**src/rtl/program_loader_if.sv**
```systemverilog
// Byte-stream in / program-memory write port out for the program loader.
// The master side feeds start/bytes; the slave side (the loader) drives the write port and status.
interface program_loader_if #(
  parameter int AB = 11,
  parameter int DB = 16
) ();
  logic          start;
  logic [7:0]    rx_data;
  logic          rx_done;
  logic          we;
  logic [AB-1:0] waddr;
  logic [DB-1:0] wdata;
  logic          busy;
  logic          done;
  logic          err;
  logic [AB:0]   words_written;

  modport master (
    output start, rx_data, rx_done,
    input  we, waddr, wdata, busy, done, err, words_written
  );

  modport slave (
    input  start, rx_data, rx_done,
    output we, waddr, wdata, busy, done, err, words_written
  );
endinterface

```
**src/rtl/program_loader.sv**
```systemverilog
// Parses a big-endian word count plus big-endian 16-bit words from a byte stream
// and writes them to consecutive program-memory addresses starting at 0.
module program_loader #(
  parameter int AB = 11,
  parameter int DB = 16
) (
  input logic            clk,
  input logic            reset,
  program_loader_if.slave bus
);

  typedef enum logic [2:0] {
    IDLE    = 3'd0,
    LEN_HI  = 3'd1,
    LEN_LO  = 3'd2,
    DATA_HI = 3'd3,
    DATA_LO = 3'd4,
    DONE    = 3'd5
  } state_t;

  localparam logic [15:0] MAX_N = 16'(1 << AB);

  state_t        state, state_nxt;
  logic [15:0]   len, len_nxt;
  logic [7:0]    hi_byte, hi_byte_nxt;
  logic [AB-1:0] addr, addr_nxt;
  logic          we, we_nxt;
  logic [AB-1:0] waddr, waddr_nxt;
  logic [DB-1:0] wdata, wdata_nxt;
  logic          busy, busy_nxt;
  logic          done, done_nxt;
  logic          err, err_nxt;
  logic [AB:0]   words, words_nxt;

  logic [15:0]   len_rx;
  logic [AB:0]   words_inc;

  assign len_rx    = {len[15:8], bus.rx_data};
  assign words_inc = words + {{AB{1'b0}}, 1'b1};

  always_ff @(posedge clk or posedge reset) begin
    if (reset) begin
      state   <= IDLE;
      len     <= '0;
      hi_byte <= '0;
      addr    <= '0;
      we      <= 1'b0;
      waddr   <= '0;
      wdata   <= '0;
      busy    <= 1'b0;
      done    <= 1'b0;
      err     <= 1'b0;
      words   <= '0;
    end else begin
      state   <= state_nxt;
      len     <= len_nxt;
      hi_byte <= hi_byte_nxt;
      addr    <= addr_nxt;
      we      <= we_nxt;
      waddr   <= waddr_nxt;
      wdata   <= wdata_nxt;
      busy    <= busy_nxt;
      done    <= done_nxt;
      err     <= err_nxt;
      words   <= words_nxt;
    end
  end

  always_comb begin
    state_nxt   = state;
    len_nxt     = len;
    hi_byte_nxt = hi_byte;
    addr_nxt    = addr;
    we_nxt      = 1'b0;
    waddr_nxt   = waddr;
    wdata_nxt   = wdata;
    busy_nxt    = busy;
    done_nxt    = done;
    err_nxt     = err;
    words_nxt   = words;

    case (state)
      // Bytes arriving while idle, or together with start, are dropped.
      IDLE, DONE: begin
        if (bus.start) begin
          state_nxt = LEN_HI;
          busy_nxt  = 1'b1;
          done_nxt  = 1'b0;
          err_nxt   = 1'b0;
          words_nxt = '0;
          addr_nxt  = '0;
        end
      end
      LEN_HI: begin
        if (bus.rx_done) begin
          len_nxt[15:8] = bus.rx_data;
          state_nxt     = LEN_LO;
        end
      end
      LEN_LO: begin
        if (bus.rx_done) begin
          len_nxt[7:0] = bus.rx_data;
          if (len_rx == 16'd0) begin
            state_nxt = DONE;
            done_nxt  = 1'b1;
            busy_nxt  = 1'b0;
          end else if (len_rx > MAX_N) begin
            state_nxt = DONE;
            err_nxt   = 1'b1;
            done_nxt  = 1'b1;
            busy_nxt  = 1'b0;
          end else begin
            state_nxt = DATA_HI;
          end
        end
      end
      DATA_HI: begin
        if (bus.rx_done) begin
          hi_byte_nxt = bus.rx_data;
          state_nxt   = DATA_LO;
        end
      end
      DATA_LO: begin
        if (bus.rx_done) begin
          we_nxt    = 1'b1;
          waddr_nxt = addr;
          wdata_nxt = {hi_byte, bus.rx_data};
          words_nxt = words_inc;
          // The final word leaves the counter at N-1 so it never wraps at N = 2^AB.
          if (16'(words_inc) == len) begin
            state_nxt = DONE;
            done_nxt  = 1'b1;
            busy_nxt  = 1'b0;
          end else begin
            addr_nxt  = addr + {{(AB-1){1'b0}}, 1'b1};
            state_nxt = DATA_HI;
          end
        end
      end
      default: state_nxt = IDLE;
    endcase
  end

  assign bus.we            = we;
  assign bus.waddr         = waddr;
  assign bus.wdata         = wdata;
  assign bus.busy          = busy;
  assign bus.done          = done;
  assign bus.err           = err;
  assign bus.words_written = words;

endmodule

```
**src/flat_wrapper.sv**
```systemverilog
// flat-port wrapper written by rule: the top's interface ports become plain ports
module program_loader_flat 
#(
  parameter int AB = 11,
  parameter int DB = 16
)
  (clk, reset, bus_start, bus_rx_data, bus_rx_done, bus_we, bus_waddr, bus_wdata, bus_busy, bus_done, bus_err, bus_words_written);
  program_loader_if #(.AB(AB), .DB(DB)) bus_i ();
  input logic clk;
  input logic reset;
  input wire logic [$bits(bus_i.start)-1:0] bus_start;
  input wire logic [$bits(bus_i.rx_data)-1:0] bus_rx_data;
  input wire logic [$bits(bus_i.rx_done)-1:0] bus_rx_done;
  output wire logic [$bits(bus_i.we)-1:0] bus_we;
  output wire logic [$bits(bus_i.waddr)-1:0] bus_waddr;
  output wire logic [$bits(bus_i.wdata)-1:0] bus_wdata;
  output wire logic [$bits(bus_i.busy)-1:0] bus_busy;
  output wire logic [$bits(bus_i.done)-1:0] bus_done;
  output wire logic [$bits(bus_i.err)-1:0] bus_err;
  output wire logic [$bits(bus_i.words_written)-1:0] bus_words_written;
  assign bus_i.start = bus_start;
  assign bus_i.rx_data = bus_rx_data;
  assign bus_i.rx_done = bus_rx_done;
  assign bus_we = bus_i.we;
  assign bus_waddr = bus_i.waddr;
  assign bus_wdata = bus_i.wdata;
  assign bus_busy = bus_i.busy;
  assign bus_done = bus_i.done;
  assign bus_err = bus_i.err;
  assign bus_words_written = bus_i.words_written;
  program_loader #(.AB(AB), .DB(DB)) u_core (.clk(clk), .reset(reset), .bus(bus_i));
endmodule
```
**config.mk**
```make
export PLATFORM = ihp-sg13g2
export DESIGN_NAME = program_loader_flat
export DESIGN_NICKNAME = d
export VERILOG_FILES = /design/src/rtl/program_loader_if.sv /design/src/rtl/program_loader.sv /design/src/flat_wrapper.sv
export SDC_FILE = /design/constraint.sdc
export NUM_CORES = 1
export LEC_CHECK = 0
export ABC_AREA = 1
export BUFFER_PORTS_ARGS = -buffer_cell sg13g2_buf_2
export CAP_MARGIN = 20
export CORE_MARGIN = 20
export CORE_UTILIZATION = 57
export DETAILED_ROUTE_END_ITERATION = 12
export GPL_ROUTABILITY_DRIVEN = 0
export PLACE_DENSITY_LB_ADDON = 0.12
export SYNTH_ARGS = -nofsm -noshare
export SYNTH_HDL_FRONTEND = slang
export SYNTH_SLANG_ARGS = --single-unit
```
**constraint.sdc**
```tcl
create_clock -name clk -period 2.5 [get_ports clk]
set_clock_uncertainty 0.05 [all_clocks]
set_input_delay 0.25 -clock clk [delete_from_list [all_inputs] [get_ports clk]]
set_output_delay 0.25 -clock clk [all_outputs]
set_load 0.005 [all_outputs]
```
== Yosys cells after proc, flatten, opt, wreduce, memory -nomap -nowiden ==
Cells that the tools add are included.
Storage, ports and cells
  logic and storage cells: 81
  bits in registers: 81
  output and inout port bits: 43
  input bits: 12
Cells by class
  equal/unequal tests: 16
  add/subtract/negate cells: 2
  $lt $le $gt $ge: 1
  reduce and logical (&&, ||, !) cells: 15
  mux-type cells: 35
Operators by type and width (number)
  two-way mux 11 bit: 3
  two-way mux 12 bit: 2
  two-way mux 3 bit: 8
  case mux 12 bit (2 select lines): 1
  case mux 11 bit (2 select lines): 1
  == test 12 x 16 -> 1 bit: 1
  > comparator 16 x 12 -> 1 bit, second input constant: 1
  logical NOT 16 bit: 1
  two-way mux 1 bit: 16
  case mux 3 bit (5 select lines): 1
  != test 2 bit, second input constant: 7
  adder 12 x 1 -> 12 bit, second input constant: 1
  adder 11 x 1 -> 11 bit, second input constant: 1
  AND reduction 5 bit: 2
  AND reduction 2 bit: 4
  == test 3 x 2 -> 1 bit, second input constant: 2
  == test 3 bit, second input constant: 2
  case mux 1 bit (3 select lines): 2
  AND reduction 6 bit: 1
  != test 2 x 1 -> 1 bit, second input constant: 2
  AND reduction 4 bit: 1
  nonzero test 2 bit: 2
  == test 3 x 1 -> 1 bit, second input constant: 1
  logical NOT 3 bit: 1
  other kinds (5): 5

== Logic depth before layout (Yosys ltp) ==
Gate-level depths: netlist of run 1.
  depth in word-level cells: 5
  mapped depth: 20

== Worst setup path after synthesis of run 1 ==
OpenSTA, ideal clock, no wires.
  kind: register to register
  start point: reg u_core.words[0] (netlist: u_core.bus.words_written[0])
  end point: reg u_core.addr[3]
  cell stages (with the launch flop): 16
  period minus slack after synthesis: 1.678 ns
  path slack: 0.822 ns
  setup time: 0.118 ns
  path buffers: 3
  arrival: 1.510 ns
  cell sequence: dfrbpq_1 buf_8 nand2_2 nor3_2 nand4_1 nor3_2 nand2_2 xor2_1 xor2_1 nand3_1 nand2b_1 buf_4 nand2_2 buf_8 nand2_1 nand2_1
On the way
  longest elaborated chain between the ends: 4
RTL lines
  start: declaration: line program_loader.sv:33  | logic [AB:0] words, words_nxt;
  start signal: assignment: line program_loader.sv:65  | words <= words_nxt;
  adder 12 x 1 -> 12 bit: line program_loader.sv:39  | assign words_inc = words + {{AB{1'b0}}, 1'b1};
  == test 12 x 16 -> 1 bit: line program_loader.sv:130  | if (16'(words_inc) == len) begin
  != test 2 bit (no line)
  AND reduction 4 bit (no line)
  end signal: assignment: line program_loader.sv:58  | addr <= addr_nxt;
  end: declaration: line program_loader.sv:26  | logic [AB-1:0] addr, addr_nxt;
No other way between the ends.
A chain may end at the register's enable or synchronous reset.

== Final worst setup path of run 1 ==
  start point: reg u_core.words[1] (netlist: u_core.bus.words_written[1])
  end point: reg u_core.addr[0]
The elaborated chain is that of the path after synthesis.

==> results of run 1 <==
==> worst max-delay path, stage by stage, from the launching register on <==
cell	delay, ns
dfrbpq_1	0.26
nand2_2	0.10
nor3_2	0.12
nand4_1	0.20
nor3_2	0.17
nand2_2	0.10
xor2_1	0.13
xor2_1	0.14
nand3_1	0.17
nand2b_1	0.17
nand2_2	0.08
buf_1	0.15
nand2_1	0.08
nand2_1	0.04
==> final timing paths <==
check | startpoint | end | slack [ns]
max | u_core.bus.words_written[1]$_DFFE_PP0P_ | u_core.addr[0]$_DFFE_PP0P_ | 0.43
max reg2reg | u_core.bus.words_written[1]$_DFFE_PP0P_ | u_core.addr[0]$_DFFE_PP0P_ | 0.43
max in group asynchronous | reset | u_core.hi_byte[2]$_DFFE_PP0P_ | 1.51
min | bus_start | u_core.bus.busy$_DFFE_PP0P_ | 0.05
min in group asynchronous | reset | u_core.bus.busy$_DFFE_PP0P_ | 0.19
min reg2reg | u_core.bus.busy$_DFFE_PP0P_ | u_core.bus.busy$_DFFE_PP0P_ | 0.24
==> sequential cells by signal, indices dropped and copies added, names as in the netlist <==
| signal | cells |
|---|---|
| u_core.bus.done | 1 |
| u_core.bus.words_written | 12 |
| u_core.addr | 11 |
| u_core.bus.wdata | 16 |
| u_core.bus.busy | 1 |
| u_core.len | 16 |
| u_core.bus.waddr | 11 |
| u_core.hi_byte | 8 |
| u_core.bus.we | 1 |
| u_core.state | 3 |
| u_core.bus.err | 1 |
==> per-stage QoR <==
stage	worst slack [ns]	area, um^2
5_1_grt	0.126	8010
4_1_cts	0.468	8010
3_3_place_gp	0.593	7540
3_5_place_dp	0.487	7540
6_report	0.429	8010
2_1_floorplan	0.588	6960
==> power groups by stage <==
stage	Sequential, uW	Clock (uW)	Combinational [uW]
2_1_floorplan	2480	0	601
3_3_place_gp	2510	0	873
3_5_place_dp	2520	0	898
4_1_cts	2500	857	904
5_1_grt	2530	901	1010
6_report	2500	844	892
==> cell families after synthesis <==
kind of cell	Yosys count	synth area share, %
flops	81	57.0
simple gates	212	24.0
compound gates	62	8.29
mux	12	3.13
xor+xnor	9	1.88
buf+inv	60	5.71
==> metal layers <==
layer   track usage [%]  up-vias  wire (um)
Metal5                0        -          0
Metal4                0        0        313
Metal3             11.6       68       5160
Metal2             20.4     1366       6760
Metal1                -     1665          -
==> cells in the final DEF, fill, tap and decap left out, types with 12 or more instances in the layout <==
cell type	count
a21oi_1	21
dfrbpq_1	81
nand2_1	110
buf_2	55
mux2_1	12
nor2_1	45
inv_1	59
nand3_1	26
buf_1	32
buf_8	16
o21ai_1	37
==> final cells by class <==
cell class	instances	area (um^2)
sequential	81	3970
fill	570	3620
inverter	44	240
multi-input combinational	295	2600
timing repair buffer	87	731
clock buffer	17	392
clock inverter	15	81.6
==> results.json, run 1 <==
{
  "status": "complete, but fails checks",
  "violations": "fanout limit",
  "grtUsageTotal_pct": 7.74,
  "p_sw_share_pct": 24.0,
  "syn_nets": 448,
  "grt_max_degree": 17,
  "dp_hpwl_um": 9510,
  "dr.pass1.iters": 6,
  "ios": 55,
  "holdWs_ns": 0.0472,
  "die_area_um2": 22700,
  "yosys_warnings": 1,
  "insertedDiodeCount": 0,
  "place_inst": 507,
  "total_power_uw": 4240,
  "chipWidth_um": 151,
  "grt_pass1_vias": 3108,
  "vdd_drop_max_v": 0.00493,
  "rsz0062_at_grt": "false",
  "hold_buffers": 0,
  "postLayoutCoreUtil_pct": 68.9,
  "drv_fanout": 1,
  "fin_cells": 539,
  "vias": 3099,
  "slew_violations": 0,
  "clkSinkCount": 81,
  "ys.flop_type": "dfrbpq_1",
  "tightest_slew_ns": 0.293,
  "fin_crit_sh_pct": 82.8,
  "relSlewSlack_pct": 88.3,
  "power_density_nw_per_um2": 529,
  "grt_antenna_before_repair": 0,
  "cts.repair.resized": 0,
  "reg2regPathDepth": 13,
  "worstSetupEndpointType": "flip-flop",
  "coreArea_um2": 11600,
  "synth_top_area_share_pct": 57.0,
  "htreeDepth": 4,
  "ys_ff_latch": 81,
  "grt_pass1_wl_um": 19500,
  "drv_cap": 0,
  "wl_um": 12200,
  "pwr-share-clk_pct": 19.9,
  "holdPathStages": 3,
  "cts_inserted_buffers": 17,
  "nets": 538,
  "ys_top_cells_by_count": "nand2_1 (110), dfrbpq_1 (81), nor2_1 (45)",
  "yosys.area.top_type": "dfrbpq_1",
  "yosysMostFrequentCell": "nand2_1",
  "yosysSeqAreaShare_pct": 57.0,
  "clockBufferDepth": 2,
  "num_rows": 28,
  "critPathKind": "reg2reg",
  "area_growth_pct": 15.0,
  "power_frac_seq_pct": 59.0,
  "drt.antenna.violating_nets": 0,
  "drive_above_1_share_pct": 14.3,
  "initial_core_util_pct": 59.9,
  "fin_setup_tns_ns": 0,
  "leakage_uw": 0.271,
  "root_buffer": "buf_4",
  "pwr-share-comb_pct": 21.1,
  "final-setup-viol-count": 0,
  "max_freq_mhz": 483,
  "clk_latency_ns": 0.33,
  "netlist_top_cells_area": "dfrbpq_1 (57%), nand2_1 (11%), o21ai_1 (4.8%), nor2_1 (4.7%), inv_1 (3.4%)",
  "fp.dieH_um": 151,
  "hold_viol": 0,
  "required_ns": 2.66,
  "io_buffers": 54,
  "startpoint_type": "flip-flop",
  "internal-power_uw": 3220,
  "cts_tree": "built",
  "taps": 0,
  "netlist_instances": 436,
  "drc": 0,
  "synthesis.area_um2": 6960,
  "hold_path_class": "in2reg",
  "path_clk_slew_ns": 0.03,
  "drtIter0Drc": 210,
  "grt_overflow": 0,
  "cts_setup_buffers": 0,
  "path_max_fanout": 7,
  "via_per_inst": 5.75,
  "avgSynthCellArea_um2": 16.0,
  "crit_arrival_ns": 2.23,
  "p_switching_uw": 1020,
  "wl_per_cell_um": 22.7,
  "fin_crit_ns": 2.07,
  "ys_types": 24
}
No activity file was read; power rests on OpenSTA's default activity.
==> run 2, diff against run 1 <==
Settings changed: CORE_UTILIZATION 57 to 52.
Clock period 2.5 ns to 1.9 ns, I/O delays scaled along.
==> run 2 against run 1 <==
Net effect:
- the run still ends with fanout limit unresolved
- combinational power up 45%
- flip-flop and latch count unchanged
- cell count rose by 3.3%
- largest cell class unchanged
- highest routed layer unchanged
==> results.json, run 2 (synthesis gave the netlist of run 1 again) <==
{
  "critPathKind": "reg2reg",
  "cts_tree": "built",
  "drv_fanout": 1,
  "taps": 0,
  "power_density_nw_per_um2": 692,
  "seq_area_um2": 3970,
  "violations": "fanout limit",
  "slew_violations": 0,
  "grtUsageTotal_pct": 7.32,
  "filler_cell_count": 647,
  "drtIter0Drc": 171,
  "clkSinkCount": 81,
  "multiInputGateArea_um2": 2630,
  "relSlewSlack_pct": 90.4,
  "final-setup-viol-count": 0,
  "place_inst": 517,
  "leakage_uw": 0.317,
  "fin_setup_tns_ns": 0,
  "nets": 556,
  "dp_hpwl_um": 9680,
  "wl_per_cell_um": 22.7,
  "rsz0062_at_grt": "true",
  "grt_pass1_wl_um": 20000,
  "initial_core_util_pct": 55.1,
  "insertedDiodeCount": 0,
  "grt_overflow": 0,
  "grt_pass1_vias": 3254,
  "crit_arrival_ns": 1.98,
  "drv_cap": 0,
  "htreeDepth": 4,
  "fp.dieH_um": 156,
  "crit_top_cell": "nand2_1",
  "chipWidth_um": 156,
  "die_area_um2": 24200,
  "num_rows": 29,
  "holdWs_ns": 0.0736,
  "fin_crit_ns": 1.80,
  "clk_latency_ns": 0.34,
  "fin_crit_sh_pct": 94.8,
  "final_common_cell": "nand2_1",
  "required_ns": 2.08,
  "most-common-layout-cells": "nand2_1 (106), dfrbpq_1 (80), buf_2 (60), inv_1 (59), nor2_1 (43)",
  "max_freq_mhz": 555,
  "grt_max_degree": 17,
  "place_area_um2": 7630,
  "cts_inserted_buffers": 17,
  "status": "complete, but fails checks",
  "grt_antenna_before_repair": 0,
  "clockBufferDepth": 2,
  "via_per_inst": 5.66,
  "fin_cells": 557,
  "drive_above_1_share_pct": 16.7,
  "tightest_slew_ns": 0.242,
  "cp_cell_sequence": "nand2_2, nor3_2, nand3_1, buf_1, nand2_1, xor2_1, nand2_1, nor2_1, nand3_1, nor2b_2, nand3_1, nand2b_2, nand2_2, buf_1, nand2_1, nand2_1",
  "dr.pass1.iters": 4,
  "coreArea_um2": 12600,
  "worstSetupEndpointType": "flip-flop",
  "hold_viol": 0,
  "area_growth_pct": 18.1,
  "drc": 0,
  "cpPeakStageDelay_ns": 0.20,
  "io_buffers": 54,
  "design_area_um2": 8220,
  "critPathSlowestCell": "dfrbpq_2",
  "vdd_drop_max_v": 0.0212,
  "path_max_fanout": 5,
  "total_power_uw": 5690,
  "root_buffer": "buf_4",
  "wl_um": 12600,
  "hold_path_class": "in2reg",
  "path_clk_slew_ns": 0.04,
  "startpoint_type": "flip-flop",
  "vias": 3155,
  "ios": 55,
  "drt.antenna.violating_nets": 0
}
run 2: worst paths after layout:
kind                                                          from                                 endpoint  cells after the start  slack, ns
max in group asynchronous                                    reset                u_core.len[9]$_DFFE_PP0P_                      5       1.21
min in group asynchronous                                    reset  u_core.bus.words_written[2]$_DFFE_PP0P_                      3       0.17
setup / recovery           u_core.bus.words_written[0]$_DFFE_PP0P_               u_core.addr[3]$_DFFE_PP0P_                     16        0.1
hold reg to reg                        u_core.bus.done$_DFFE_PP0P_              u_core.bus.done$_DFFE_PP0P_                      2       0.24
setup reg to reg           u_core.bus.words_written[0]$_DFFE_PP0P_               u_core.addr[3]$_DFFE_PP0P_                     16        0.1
hold / removal                                      bus_rx_data[4]          u_core.bus.wdata[4]$_DFFE_PP0P_                      3       0.07
run 2: final cells by class:
cell class,instances,area share [%]
clock buffers,17,4.77
flip-flops and latches,81,48.3
inverters,44,2.91
repair buffers,105,11.1
multi-input cells,295,32.0
clock inverters,15,0.993
run 2: metrics by stage:
stage | worst slack, ns | util (%)
2_1_floorplan | 0.0475 | -
3_3_place_gp | 0.0699 | 60.4
3_5_place_dp | 0.0413 | 60.4
4_1_cts | 0.0217 | 64.3
5_1_grt | -0.102 | 65.1
6_report | 0.0997 | 65.1
run 2: what timing repair did:
item / CTS / global route
setup buffers: 0 / 7
hold buffers: 1 / 0
resized for setup: 0 / 14
setup endpoints to repair: 0 / 15
endpoints found under the hold margin: 1 / 0
run 2: power by group:
part	total, uW	switching [uW]	internal (uW)
registers	3280	213	3060
clock network	1130	467	659
logic	1290	695	593
run 2: routing by layer:
layer | track usage, % | share of wire (%) | wire (um)
Metal2 | 17.2 | 50 | 6300
Metal3 | 12.6 | 48 | 6110
Metal4 | 0 | 1.7 | 220
Metal5 | 0 | 0 | 0
run 2: critical path: cells and delay by family (launching register included):
family	cells	cell delay, ns
DFF	1	0.20
xor gates and xnor gates	1	0.11
and+or+nand+nor	13	1.13
buffers and inverters	2	0.20
==> run 3, diff against run 2 <==
Settings changed: CORE_UTILIZATION 52 to 57.
Clock period 1.9 ns to 2 ns, I/O delays scaled along.
==> run 3 against run 2 <==
Net effect:
- the run still ends with fanout limit unresolved
- critical path type unchanged
- sequential share of layout area is 0.11 points lower
- flip-flop and latch count stayed put
- global-route usage is 0.73 points higher
- total power is 4.5% lower
- die area is 6.6% lower
- register-to-register slack worse by 0.05 ns
==> results.json, run 3 (synthesis gave the netlist of run 1 again) <==
{
  "status": "complete, but fails checks",
  "violations": "fanout limit",
  "cts_inserted_buffers": 17,
  "drc": 0,
  "dr.pass1.iters": 4,
  "startpoint_type": "flip-flop",
  "grt_pass1_vias": 3258,
  "grt_overflow": 0,
  "grt_antenna_before_repair": 0,
  "grt_max_degree": 17,
  "io_buffers": 54,
  "final_common_cell": "nand2_1",
  "htreeDepth": 4,
  "wl_per_cell_um": 23.1,
  "root_buffer": "buf_4",
  "nets": 557,
  "drtIter0Drc": 157,
  "area_growth_pct": 18.6,
  "coreArea_um2": 11600,
  "initial_core_util_pct": 59.9,
  "taps": 0,
  "most-common-layout-cells": "nand2_1 (95), dfrbpq_1 (77), inv_1 (59), buf_2 (57), buf_1 (47)",
  "drv_fanout": 1,
  "max_freq_mhz": 512,
  "hold_viol": 0,
  "num_rows": 28,
  "vdd_drop_max_v": 0.00692,
  "path_max_fanout": 8,
  "die_area_um2": 22700,
  "setup_ws_ns": 0.0478,
  "tightest_slew_ns": 0.239,
  "total_power_uw": 5430,
  "relSlewSlack_pct": 90.5,
  "clockBufferDepth": 2,
  "slew_violations": 0,
  "drive_above_1_share_pct": 18.5,
  "fin_crit_sh_pct": 97.6,
  "postLayoutCoreUtil_pct": 71.0,
  "grtUsageTotal_pct": 8.06,
  "wl_um": 12900,
  "leakage_uw": 0.258,
  "fin_crit_ns": 1.95,
  "insertedDiodeCount": 0,
  "fp.dieH_um": 151,
  "clk_latency_ns": 0.34,
  "clkSinkCount": 81,
  "dp_hpwl_um": 9670,
  "path_clk_slew_ns": 0.03,
  "power_density_nw_per_um2": 658,
  "reg2reg_from": "u_core.bus.words_written[1]$_DFFE_PP0P_",
  "ios": 55,
  "final-setup-viol-count": 0,
  "worstSetupEndpointType": "flip-flop",
  "crit_arrival_ns": 2.12,
  "fin_setup_tns_ns": 0,
  "grt_pass1_wl_um": 20300,
  "vias": 3256,
  "pre_cts_ws_ns": 0.0439,
  "hold_start": "bus_rx_data[0]",
  "critPathKind": "reg2reg",
  "required_ns": 2.17,
  "drt.antenna.violating_nets": 0,
  "via_per_inst": 5.84,
  "chipWidth_um": 151,
  "rsz0062_at_grt": "true",
  "hold_path_class": "in2reg",
  "critPathLaunch": "u_core.bus.words_written[1]$_DFFE_PP0P_",
  "filler_cell_count": 558,
  "drv_cap": 0,
  "cts_tree": "built",
  "holdWs_ns": 0.0779
}
run 3: routing by layer:
metal / vias up / GRT usage [%] / wire length, um
Metal1: 1701 / - / -
Metal2: 1491 / 20.9 / 7050
Metal3: 64 / 12.4 / 5490
Metal4: 0 / 0 / 366
Metal5: - / 0 / 0
run 3: repair_timing:
action | CTS | global route
endpoints found under the hold margin | 1 | 0
setup endpoints to repair | 1 | 15
setup buffers | 2 | 15
pin swaps | 0 | 8
hold buffers | 1 | 0
resized for setup | 0 | 26
run 3: area by class of cell:
| class | instances | area, um^2 | share of cell area [%] |
|---|---|---|---|
| Sequential cell | 81 | 3980 | 48.2 |
| Multi-Input combinational cell | 295 | 2670 | 32.3 |
| Timing Repair Buffer | 106 | 898 | 10.9 |
| Clock buffer | 17 | 392 | 4.75 |
| Inverter | 44 | 240 | 2.90 |
| Clock inverter | 15 | 81.6 | 0.989 |
run 3: power by group:
group	switching [uW]	total (uW)	internal, uW
clock network	440	1070	626
registers	211	3120	2910
logic	680	1240	564
run 3: metrics by stage:
step | instances | instance area (um^2)
3_5_place_dp | 509 | 7560
3_3_place_gp | 509 | 7560
4_1_cts | 544 | 8060
2_1_floorplan | 436 | 6960
5_1_grt | 558 | 8260
6_report | 558 | 8260
run 3: path summary, 6_finish.rpt:
path | endpoint | slack, ns | depth (start not counted)
max reg2reg | u_core.addr[1]$_DFFE_PP0P_ | 0.05 | 16
min | u_core.bus.wdata[0]$_DFFE_PP0P_ | 0.08 | 3
max in group asynchronous | u_core.bus.wdata[11]$_DFFE_PP0P_ | 1.17 | 4
min reg2reg | u_core.hi_byte[5]$_DFFE_PP0P_ | 0.24 | 2
min in group asynchronous | u_core.bus.words_written[3]$_DFFE_PP0P_ | 0.21 | 2
max | u_core.addr[1]$_DFFE_PP0P_ | 0.05 | 16
run 3: critical path, cell delays in order, from the launching register on:
cell	delay, ns
dfrbpq_2	0.19
nand2_2	0.07
nor3_2	0.14
nand3_1	0.19
buf_1	0.11
nand2_1	0.03
nand2_1	0.08
xnor2_1	0.11
nor2_1	0.08
nand3_1	0.10
nor2b_2	0.06
nand3_1	0.17
nand2b_2	0.18
nand2_2	0.09
buf_8	0.10
nand2_2	0.05
nand2_2	0.03
